File: config.mk
export PLATFORM = ihp-sg13g2
export DESIGN_NAME = vga_timing_gen
export DESIGN_NICKNAME = d
export VERILOG_FILES = /design/src/rtl/vga_pkg.sv /design/src/rtl/vga_delay_line.sv /design/src/rtl/vga_timing_gen.sv
export SDC_FILE = /design/constraint.sdc
export NUM_CORES = 1
export LEC_CHECK = 0
export BUFFER_PORTS_ARGS = -buffer_cell sg13g2_buf_1
export CORE_AREA = 30 30 93 96
export CTS_CLUSTER_DIAMETER = 150
export DETAILED_ROUTE_END_ITERATION = 10
export DIE_AREA = 0 0 123 126
export GPL_TIMING_DRIVEN = 0
export HOLD_SLACK_MARGIN = 0.06
export PLACE_DENSITY = 0.76
export SYNTH_ARGS = -nofsm -noshare
export SYNTH_HDL_FRONTEND = slang
export SYNTH_SLANG_ARGS = --single-unit
File: constraint.sdc
create_clock -name vgaclk -period 2.8 [get_ports vgaclk]
set_input_delay 0.56 -clock vgaclk [delete_from_list [all_inputs] [get_ports vgaclk]]
set_output_delay 0.56 -clock vgaclk [all_outputs]
set_load 0.01 [all_outputs]
File: src/rtl/vga_pkg.sv
// rtl/vga_pkg.sv - default 640x480 VGA timing constants and sync bundle type
package vga_pkg;

   localparam int H_ACTIVE = 640;
   localparam int H_FP     = 16;
   localparam int H_SYN    = 96;
   localparam int H_BP     = 48;
   localparam int V_ACTIVE = 480;
   localparam int V_FP     = 10;
   localparam int V_SYN    = 2;
   localparam int V_BP     = 33;

   // hsync/vsync here are raw "in sync interval" flags; polarity is applied at the outputs
   typedef struct packed {
      logic hsync;
      logic vsync;
      logic sync_b;
      logic blank_b;
   } vga_sync_t;

   localparam vga_sync_t SYNC_IDLE = '{hsync: 1'b0, vsync: 1'b0, sync_b: 1'b1, blank_b: 1'b0};

endpackage

File: src/rtl/vga_delay_line.sv
// rtl/vga_delay_line.sv - enable-gated shift register aligning sync/blank with a pixel pipeline
module vga_delay_line #(
   parameter int               WIDTH   = 4,
   parameter int               DEPTH   = 0,
   parameter logic [WIDTH-1:0] RST_VAL = '0
) (
   input  logic             vgaclk,
   input  logic             reset,
   input  logic             en,
   input  logic [WIDTH-1:0] din,
   output logic [WIDTH-1:0] dout
);

   generate
      if (DEPTH == 0) begin : g_wire
         logic unused_ctrl;
         assign unused_ctrl = ^{vgaclk, reset, en};
         assign dout = din;
      end else begin : g_pipe
         logic [WIDTH-1:0] stage [DEPTH];

         always_ff @(posedge vgaclk or posedge reset) begin
            if (reset) begin
               for (int i = 0; i < DEPTH; i++) stage[i] <= RST_VAL;
            end else if (en) begin
               stage[0] <= din;
               for (int i = 1; i < DEPTH; i++) stage[i] <= stage[i-1];
            end
         end

         assign dout = stage[DEPTH-1];
      end
   endgenerate

endmodule

File: src/rtl/vga_timing_gen.sv
// rtl/vga_timing_gen.sv - VGA raster counters with sync/blank generation
// Sync and blank may be delayed by PIPE_DLY enabled cycles to match a downstream pixel pipeline.
module vga_timing_gen
   import vga_pkg::*;
#(
   parameter int HACTIVE  = H_ACTIVE,
   parameter int HFP      = H_FP,
   parameter int HSYN     = H_SYN,
   parameter int HBP      = H_BP,
   parameter int VACTIVE  = V_ACTIVE,
   parameter int VFP      = V_FP,
   parameter int VSYN     = V_SYN,
   parameter int VBP      = V_BP,
   parameter int CW       = 10,
   parameter bit HPOL     = 1'b0,
   parameter bit VPOL     = 1'b0,
   parameter int PIPE_DLY = 0
) (
   input  logic          vgaclk,
   input  logic          reset,
   input  logic          en,
   output logic          hsync,
   output logic          vsync,
   output logic          sync_b,
   output logic          blank_b,
   output logic [CW-1:0] x,
   output logic [CW-1:0] y,
   output logic          line_start,
   output logic          frame_start
);

   localparam int HMAX     = HACTIVE + HFP + HSYN + HBP;
   localparam int VMAX     = VACTIVE + VFP + VSYN + VBP;
   localparam int HS_START = HACTIVE + HFP;
   localparam int HS_END   = HACTIVE + HFP + HSYN;
   localparam int VS_START = VACTIVE + VFP;
   localparam int VS_END   = VACTIVE + VFP + VSYN;

   localparam logic [CW-1:0] X_LAST = CW'(HMAX - 1);
   localparam logic [CW-1:0] Y_LAST = CW'(VMAX - 1);

   generate
      if (HMAX > (1 << CW) || VMAX > (1 << CW)) begin : g_bad_cw
         $error("vga_timing_gen: HMAX/VMAX do not fit in CW-bit counters");
      end
      if (PIPE_DLY < 0 || PIPE_DLY > 7) begin : g_bad_dly
         $error("vga_timing_gen: PIPE_DLY must be 0..7");
      end
   endgenerate

   always_ff @(posedge vgaclk or posedge reset) begin
      if (reset) begin
         x <= '0;
         y <= '0;
      end else if (en) begin
         if (x == X_LAST) begin
            x <= '0;
            y <= (y == Y_LAST) ? '0 : y + 1'b1;
         end else begin
            x <= x + 1'b1;
         end
      end
   end

   vga_sync_t raw;
   vga_sync_t dly;

   always_comb begin
      raw         = SYNC_IDLE;
      raw.hsync   = (int'(x) >= HS_START) && (int'(x) < HS_END);
      raw.vsync   = (int'(y) >= VS_START) && (int'(y) < VS_END);
      raw.sync_b  = !(raw.hsync || raw.vsync);
      raw.blank_b = (int'(x) < HACTIVE) && (int'(y) < VACTIVE);
   end

   vga_delay_line #(
      .WIDTH   ($bits(vga_sync_t)),
      .DEPTH   (PIPE_DLY),
      .RST_VAL (SYNC_IDLE)
   ) u_dly (
      .vgaclk (vgaclk),
      .reset  (reset),
      .en     (en),
      .din    (raw),
      .dout   (dly)
   );

   // Reset gating keeps the combinational (PIPE_DLY = 0) path at idle values while reset is held
   logic hs_act;
   logic vs_act;
   assign hs_act      = dly.hsync & ~reset;
   assign vs_act      = dly.vsync & ~reset;
   assign hsync       = hs_act ? HPOL : ~HPOL;
   assign vsync       = vs_act ? VPOL : ~VPOL;
   assign sync_b      = dly.sync_b | reset;
   assign blank_b     = dly.blank_b & ~reset;
   assign line_start  = en & ~reset & (x == '0);
   assign frame_start = line_start & (y == '0);

endmodule
==> results.md, run 1 <==
* Crit share post-route at 0.647
* TritonCTS Buffers at 5
* Num rows at 17
* Vias at ~980
* Crit path capture type: primary output
* Dpl cells at approximately 150
* Crit path cell chain: buf_1 > nor2b_1 > and4_1 > and4_1 > buf_1
* CP max stage cell: and4_1
* Largest stage delay, worst path at between 0.15 and 0.2 ns
* N_taps at 0
* Vias in the first global route at a little over 1k
* CTS Hold Buffers Added at 0
* Top-area cell type share of the netlist area at 0.493
* Clock Latency Late Sink at around 0.2 ns
* Diode count at 0
* Top delay family on crit path: simple AND/OR/NAND/NOR gates
* Sequential share of the synthesized area at 0.493
* Mux cell area share after synthesis at 0.0182
* Filler Cell Count at around 230
* Synth top area cells: dfrbpq_1 (49%), nand3_1 (5.5%), xnor2_1 (5.1%)
* Final #Nets at between 150 and 200
* Final min period at 1.81 ns
* Max Slew Vio Count at 0
* Pre-CTS WS at roughly 0.98 ns
* Initial core utilization at 0.496
* Synthesized net count at roughly 120
* Combinational family with the most area after synthesis: simple AND/OR/NAND/NOR gates
* PostCTS Resize Cnt at 0
* Xor and xnor fraction of the mapped netlist area at 0.0949
* Area growth syn-to-layout at 15.1%
* DIE AREA at 15500 um2
* Hold Crit Class: reg -> reg
* Reported max-cap violation count at 0
* Fin cells at between 150 and 200
* Main flop type after synthesis: dfrbpq_1
* CP startpoint kind: primary input
* Mapped Cells at around 110
* RSZ-0062 raised after global routing: no
* Routed wire length at about 4100 um
* Die Height at about 130 um
* Share of cells above drive strength 1 at 0.0789
* Simple-Gate Fraction of Synth Area at 0.302
* FF+latch count, synth at 20
* # IOs at 29
* CP required at approximately 2.2 ns
* YS warnings at 1
* Synth cell types at 24
* Final TNS setup at 0 ns
* Tot Pwr at 0.690 mW
* Port bufs at 28
* CP max FO at 5
* CP arrival at ~1.3 ns
* Fin. Hold Viols at 0
* Buf/Inv on CP at 2
* Pwr dens at slightly above 300 nW/um2
* Mapped cell area at approximately 2000 um2
* Leakage dissipation at about 120 nW
* Drt drc at 0
* Placed Area at about 2200 um2
* DRT Pass-1 Iters at 4
* HPWL after DPL at approximately 3300 um
* Average size of a mapped cell at ~18 um2
* Post-route ant nets at 0
* Worst-Margin Slew at around 0.26 ns
* Cell taking the most area after synthesis: dfrbpq_1
* Crit path kind: in -> out
* Max Clock Skew at ~0.009 ns
* Post-synthesis compound-gate area fraction at 0.0529
* Post-CTS Setup Repair Bufs at 0
* Setup slack after layout at slightly below 1 ns
* Wirelength per Cell at between 20 and 30 um
* GRT overflow at 0
* Max rail drop VDD at between 2 and 3 mV
* Worst-path clk slew at 0.05 ns
* Pins over their fanout limit at 0
* First-pass GRT wire length at 6520 um
* Synth cell count leaders: dfrbpq_1 (20), nand3_1 (12), nand2_1 (7), xnor2_1 (7)
* Core area at roughly 4000 um2
* Initial antenna violation count at 0
* CTS tree: done
* CTS Root Cell: buf_2
* CTS sink cnt at 20
* Largest net degree at the start of global routing at 9
* Chip Width at 123 um
* GPL Wtd Cong at between 0.5 and 0.6
* Vias per cell at around 6.4
* Cell area after layout at approximately 2300 um2
* Initial drt markers at between 100 and 150
* Count leader, synth: dfrbpq_1
* Longest Clk Path Bufs at 2
* Slew headroom at 0.896
* H-tree depth at 2
* GR Util All Layers at 0.0380
* Fmax at 552 MHz
* Status: completed
* Setup violators final at 0
[power breakdown]
group          internal (mW)  switching (mW)
Combinational         0.0491          0.0569
Sequential             0.443          0.0469
Clock                 0.0355          0.0591
Total                  0.527           0.163
[per-stage QoR]
step | utilization | hold slack [ns]
6_report | 0.571 | 0.309
5_1_grt | 0.571 | 0.333
4_1_cts | 0.571 | 0.312
3_5_place_dp | 0.559 | 0.298
3_3_place_gp | 0.547 | 0.285
2_1_floorplan | - | 0.301
[worst register-to-register path, stage by stage, from the launching register on]
cell      delay [ns]
dfrbpq_1        0.24
and4_2          0.25
nand3_1         0.11
buf_4           0.10
buf_1           0.16
nor4_2          0.19
xor2_1          0.13
[layer usage]
metal / wire [um] / global-route usage / vias up / part of all wire
Metal5: 0 / 0 / - / 0
Metal4: 82 / 0.000299 / 0 / 0.020
Metal3: 2060 / 0.0642 / 17 / 0.50
Metal2: 1990 / 0.0908 / 451 / 0.48
Metal1: - / - / 509 / -
[cell usage in the layout (no fill, tap or decap), types with 5 or more instances in the layout]
cell type,netlist,routed
and4_1,5,5
buf_1,1,36
buf_2,1,6
dfrbpq_1,20,20
inv_1,6,6
nand2_1,7,7
nand3_1,12,12
nand4_1,5,5
o21ai_1,6,6
xnor2_1,7,7
xor2_1,6,6
[logic make-up (layout without fill, tap and decap cells)]
kind of cell / after synthesis / in the layout
simple gates: 56 / 56
mux: 2 / 2
compound gates: 11 / 11
xor+xnor: 13 / 13
buf+inv: 10 / 50
flops: 20 / 20
[path summary, 6_finish.rpt]
check	depth (start not counted)	endpoint	slack [ns]	from
worst max-delay path	5	frame_start	0.99	en
worst min-delay path	1	x[2]	0.31	x[2]
worst max register to register	6	y[7]	1.52	x[1]
worst min register to register	1	x[2]	0.31	x[2]
max in group asynchronous	4	x[2]	1.73	reset
min in group asynchronous	3	y[9]	0.77	reset
[flip-flops by register name, indices dropped and copies added (netlist names)]
signal and count:
y 10, x 10
[area by class of cell]
class | count | area, um2 | share of cell area
Inverter | 6 | 32.7 | 0.0143
Buffer | 4 | 45.4 | 0.0198
Sequential cell | 20 | 980 | 0.428
Multi-Input combinational cell | 82 | 931 | 0.407
Timing Repair Buffer | 35 | 254 | 0.111
Clock buffer | 5 | 45.4 | 0.0198
Power figures use the tool's default switching activity.
==> run 2: changes to the inputs <==
- CORE_AREA: 30 30 93 96 -> unset
- CORE_MARGIN: unset -> 30
- CORE_UTILIZATION: unset -> 48
- DIE_AREA: 0 0 123 126 -> unset
- PLACE_DENSITY: 0.76 -> 0.75
- clock period: 2.8 -> 1.55 ns (I/O delays scaled with it)
==> run 2 against run 1 <==
- global-route usage about the same
- critical endpoint is now sync_b
- critical path depth decreased by 1
- routed wire length up 1.9%
- combinational power is 81% higher
- utilization up 2.2 points
- via count down 1.9%
- flip-flop and latch count is the same
- worst setup slack worse by 0.85 ns
- clock power increased by 82%
- die area is 0.20% lower
- final area is the same
==> results.md, run 2 (synthesis results as in run 1) <==
* Dpl cells at 147 (unchanged)
* Highest-count cells in the layout ignoring fill and taps: buf_1 (36), dfrbpq_1 (20), nand3_1 (12)
* CP startpoint kind: register
* Crit path kind: reg -> out
* Final TNS setup at 0 ns (unchanged)
* N_taps at 0 (unchanged)
* RSZ-0062 raised after global routing: no
* Status: completed
* DIE AREA at 15500 um2 (-0.20%)
* Worst setup path start: y[6]
* Diode count at 0 (unchanged)
* Max Slew Vio Count at 0 (unchanged)
* H-tree depth at 2 (unchanged)
* Tot Pwr at 1.25 mW (+80%)
* PostCTS Resize Cnt at 0 (unchanged)
* First-pass GRT wire length at 6530 um (+0.21%)
* Port bufs at 28 (unchanged)
* Vias at 958 (-1.9%)
* Area growth syn-to-layout at 15.1% (unchanged)
* Largest net degree at the start of global routing at 9 (unchanged)
* CP max FO at 6 (+1)
* Vias in the first global route at 1023 (+0.79%)
* Crit share post-route at 0.912
* Die Height at 124 um (-1.3%)
* Slew headroom at 0.903 (+0.00729)
* Final #Nets at 157 (unchanged)
* Leakage dissipation at 106 nW (-8.6%)
* Wirelength per Cell at 27.7 um (+1.9%)
* Longest Clk Path Bufs at 2 (unchanged)
* Num rows at 16 (-1)
* WHS at 0.304 ns (-0.00527 ns)
* CP required at 1.24 ns (-1.00 ns)
* TritonCTS Buffers at 5 (unchanged)
* Max Clock Skew at 0.00645 ns (-0.00274 ns)
* Chip Width at 124 um (+1.1%)
* CTS Hold Buffers Added at 0 (unchanged)
* Setup slack after layout at 0.136 ns (-0.851 ns)
* Share of cells above drive strength 1 at 0.0789 (unchanged)
* Fmax at approximately 710 MHz
* Biggest regs: x x10, y x10
* Pins over their fanout limit at 0 (unchanged)
* DRT Pass-1 Iters at 4 (unchanged)
* Routed wire length at 4210 um (+1.9%)
* Worst-path clk slew at 0.06 ns (about the same)
* Post-CTS Setup Repair Bufs at 0 (unchanged)
* Initial core utilization at 0.515 (+0.0191)
* Cell area after layout at 2290 um2 (unchanged)
* HP Start: en
* # IOs at 29 (unchanged)
* Max rail drop VDD at 5.08 mV (+94%)
* GR Util All Layers at 0.0378 (-0.000250)
* Fin cells at 152 (unchanged)
* Reported max-cap violation count at 0 (unchanged)
* CTS Root Cell: buf_2
* CTS tree: done
* Fin. Hold Viols at 0 (unchanged)
* Commonest non-fill, non-tap cell in the layout: buf_1
* Reg2reg start: x[1]
* Initial antenna violation count at 0 (unchanged)
* Initial drt markers at 68 (-33%)
* Crit path capture type: primary output
* Worst-Margin Slew at 0.242 ns (-0.0183 ns)
* Post-route ant nets at 0 (unchanged)
* Vias per cell at 6.30 (-1.9%)
* Core area at 3860 um2 (-3.7%)
* Clock Latency Late Sink at 0.19 ns (about the same)
* CP arrival at 1.10 ns (-0.15 ns)
* Setup violators final at 0 (unchanged)
* Final core occ at 0.593 (+0.0220)
* HPWL after DPL at 3300 um (+1.1%)
* GRT overflow at 0 (unchanged)
* GPL Wtd Cong at 0.518 (-0.86%)
* Pre-CTS WS at 0.103 ns (-0.881 ns)
* Final min period at 1.41 ns
* Drt drc at 0 (unchanged)
* CTS sink cnt at 20 (unchanged)
* Pwr dens at 544 nW/um2 (+80%)
* Hold Crit Class: in -> reg
* Placed Area at 2240 um2 (unchanged)
## run 2: cell counts in the layout (fill, tap and decap cells not counted)
Identical to the previous run, type by type.
## run 2: layer usage
| layer | routed length (um) | global-route usage | vias to the layer above |
|---|---|---|---|
| Metal1 | - | - | 506 |
| Metal2 | 2390 | 0.0984 | 439 |
| Metal3 | 1770 | 0.0573 | 13 |
| Metal4 | 47 | 0 | 0 |
| Metal5 | 0 | 0 | - |
## run 2: worst paths after layout
kind                                to  slack, ns  cells after the start
max in group asynchronous         y[0]       0.71                      4
min in group asynchronous         x[8]       0.54                      3
worst min register to register    x[2]       0.32                      1
worst min-delay path              x[0]       0.30                      2
worst max-delay path            sync_b       0.14                      4
worst max register to register    y[9]       0.26                      6
## run 2: power by group
group,internal [mW],switching [mW]
Sequential,0.799,0.0827
Combinational,0.0887,0.103
Clock,0.0643,0.107
Total,0.952,0.293
## run 2: final cells by class
class	count	area (um2)
plain buffers	4	45.4
clock buffers	5	45.4
fillers	219	1570
repair buffers	35	254
multi-input cells	82	931
flip-flops and latches	20	980
inverters	6	32.7
## run 2: critical path: stages (launching register included)
cell and delay (ns):
dfrbpq_1 0.26, nand4_1 0.24, or4_1 0.24, and2_1 0.08, buf_1 0.09
==> run 3: changes to the inputs <==
- CORE_UTILIZATION: 48 -> 50
- CTS_BUF_LIST: unset -> sg13g2_buf_4 sg13g2_buf_8
- PLACE_DENSITY: 0.75 -> 0.78
==> run 3 against run 2 <==
- clock power is 34% higher
- largest power group unchanged
- die area is 2.1% lower
- sequential share of layout area is 0.50 points lower
- non-clock buffer count stayed put
- flip-flop and latch count stayed put
- cell count stayed put
- highest routed layer unchanged
- clock skew is 0.0042 ns lower
- worst hold slack worse by 0.0020 ns
==> results.md, run 3 (synthesis results as in run 1) <==
* Post-CTS Setup Repair Bufs at 0 (unchanged)
* Fin. Hold Viols at 0 (unchanged)
* Wirelength per Cell at 28.6 um (+3.3%)
* Chip Width at 123 um (-1.0%)
* DIE AREA at 15100 um2 (-2.1%)
* PostCTS Resize Cnt at 0 (unchanged)
* Port bufs at 28 (unchanged)
* Reported max-cap violation count at 0 (unchanged)
* Worst-path clk slew at 0.04 ns (-0.02 ns)
* Pwr dens at 568 nW/um2 (+4.4%)
* Hold path cells at 1 (-1)
* Area growth syn-to-layout at 16.4%
* Hold Crit Class: reg -> reg
* HPWL after DPL at 3450 um (+4.5%)
* Metal2 GRT Util at 0.103 (+0.00449)
* H-tree depth at 2 (unchanged)
* Vias in the first global route at 935 (-8.6%)
* Max Slew Vio Count at 0 (unchanged)
* CTS Root Cell: buf_4
* Multi-input gate area at 931 um2 (unchanged)
* Drt drc at 0 (unchanged)
* Core area at 3770 um2 (-2.3%)
* Final min period at 1.44 ns (+0.0273 ns)
* Routed wire length at 4350 um (+3.3%)
* Final TNS setup at 0 ns (unchanged)
* Share of cells above drive strength 1 at 0.0789 (unchanged)
* Filler Cell Count at 200 (-8.7%)
* Initial core utilization at 0.527 (+0.0119)
* Crit path kind: reg -> out
* GPL Wtd Cong at 0.525 (+1.3%)
* Post-route ant nets at 0 (unchanged)
* Reg2reg path depth at 6 (unchanged)
* Busiest grt layer: Metal2
* Slew headroom at 0.890 (-0.0133)
* Commonest non-fill, non-tap cell in the layout: buf_1
* Initial antenna violation count at 0 (unchanged)
* Register area at 980 um2 (unchanged)
* CTS tree: done
* WHS at 0.302 ns (-0.00197 ns)
* Leakage dissipation at 102 nW (-3.8%)
* CP max FO at 6 (unchanged)
* Crit path capture type: primary output
* RSZ-0062 raised after global routing: no
* DRT Pass-1 Iters at 4 (unchanged)
* CTS sink cnt at 20 (unchanged)
* Vias per cell at 6.14 (-2.5%)
* TritonCTS Buffers at 5 (unchanged)
* Clock Latency Late Sink at 0.19 ns (about the same)
* Biggest regs: x x10, y x10
* Status: completed
* # IOs at 29 (unchanged)
* GR Util All Layers at 0.0405 (+0.00278)
* N_taps at 0 (unchanged)
* Diode count at 0 (unchanged)
* Pins over their fanout limit at 0 (unchanged)
* Largest net degree at the start of global routing at 9 (unchanged)
* CTS Hold Buffers Added at 0 (unchanged)
* Worst-Margin Slew at 0.276 ns (+0.0332 ns)
* Fmax at 694 MHz (-1.9%)
* Vias at 934 (-2.5%)
* Grt Metal3 use at 0.0637 (+0.00640)
* Max rail drop VDD at 5.12 mV (+0.72%)
* Metal4 usage at 0 (unchanged)
* Longest Clk Path Bufs at 2 (unchanged)
* Setup violators final at 0 (unchanged)
* GRT overflow at 0 (unchanged)
* Num rows at 16 (unchanged)
* CP arrival at 1.13 ns (+0.03 ns)
* CP required at 1.24 ns (about the same)
* Highest-count cells in the layout ignoring fill and taps: buf_1 (36), dfrbpq_1 (20), nand3_1 (12)
* CP startpoint kind: register
* Final #Nets at 157 (unchanged)
* First-pass GRT wire length at 6750 um (+3.4%)
* Max Clock Skew at 0.00223 ns (-0.00422 ns)
* Die Height at 123 um (-1.0%)
* Crit share post-route at 0.930 (+0.0176)
* Initial drt markers at 58 (-15%)
[run 3: final cells by class]
type	instances	area share
flip-flops and latches	20	0.423
multi-input cells	82	0.402
repair buffers	35	0.110
clock buffers	5	0.0313
plain buffers	4	0.0196
inverters	6	0.0141
[run 3: through the flow]
step | worst slack, ns | util | power (mW) | instance area (um2) | std cells
final | 0.109 | 0.613 | 1.32 | 2320 | 152
after floorplan | 0.451 | - | 0.993 | 1990 | 112
after global placement | 0.237 | 0.581 | 1.08 | 2190 | 140
after detailed placement | 0.102 | 0.594 | 1.09 | 2240 | 147
after CTS | 0.0958 | 0.613 | 1.33 | 2320 | 152
after global routing | 0.00406 | 0.613 | 1.37 | 2320 | 152
[run 3: power breakdown]
part           switching (mW)  internal [mW]
Sequential             0.0867          0.803
Clock                   0.113          0.118
Combinational           0.105         0.0887
Total                   0.305           1.01
[run 3: critical path, cell delays in order, from the launching register on]
cell and delay [ns]:
dfrbpq_1 0.24, nand4_1 0.24, or4_1 0.28, and2_1 0.09, buf_1 0.09
[run 3: path summary, 6_finish.rpt]
| kind | from | end | slack (ns) |
|---|---|---|---|
| worst max register to register | x[0] | y[6] | 0.27 |
| max in group asynchronous | reset | x[1] | 0.71 |
| worst min register to register | y[8] | y[8] | 0.30 |
| min in group asynchronous | reset | y[9] | 0.54 |
| worst max-delay path | y[6] | sync_b | 0.11 |
| worst min-delay path | y[8] | y[8] | 0.30 |
[run 3: layer usage]
metal | wire (um) | up-vias
Metal3 | 1950 | 13
Metal2 | 2360 | 412
Metal4 | 43 | 0
Metal1 | - | 509
Metal5 | 0 | -
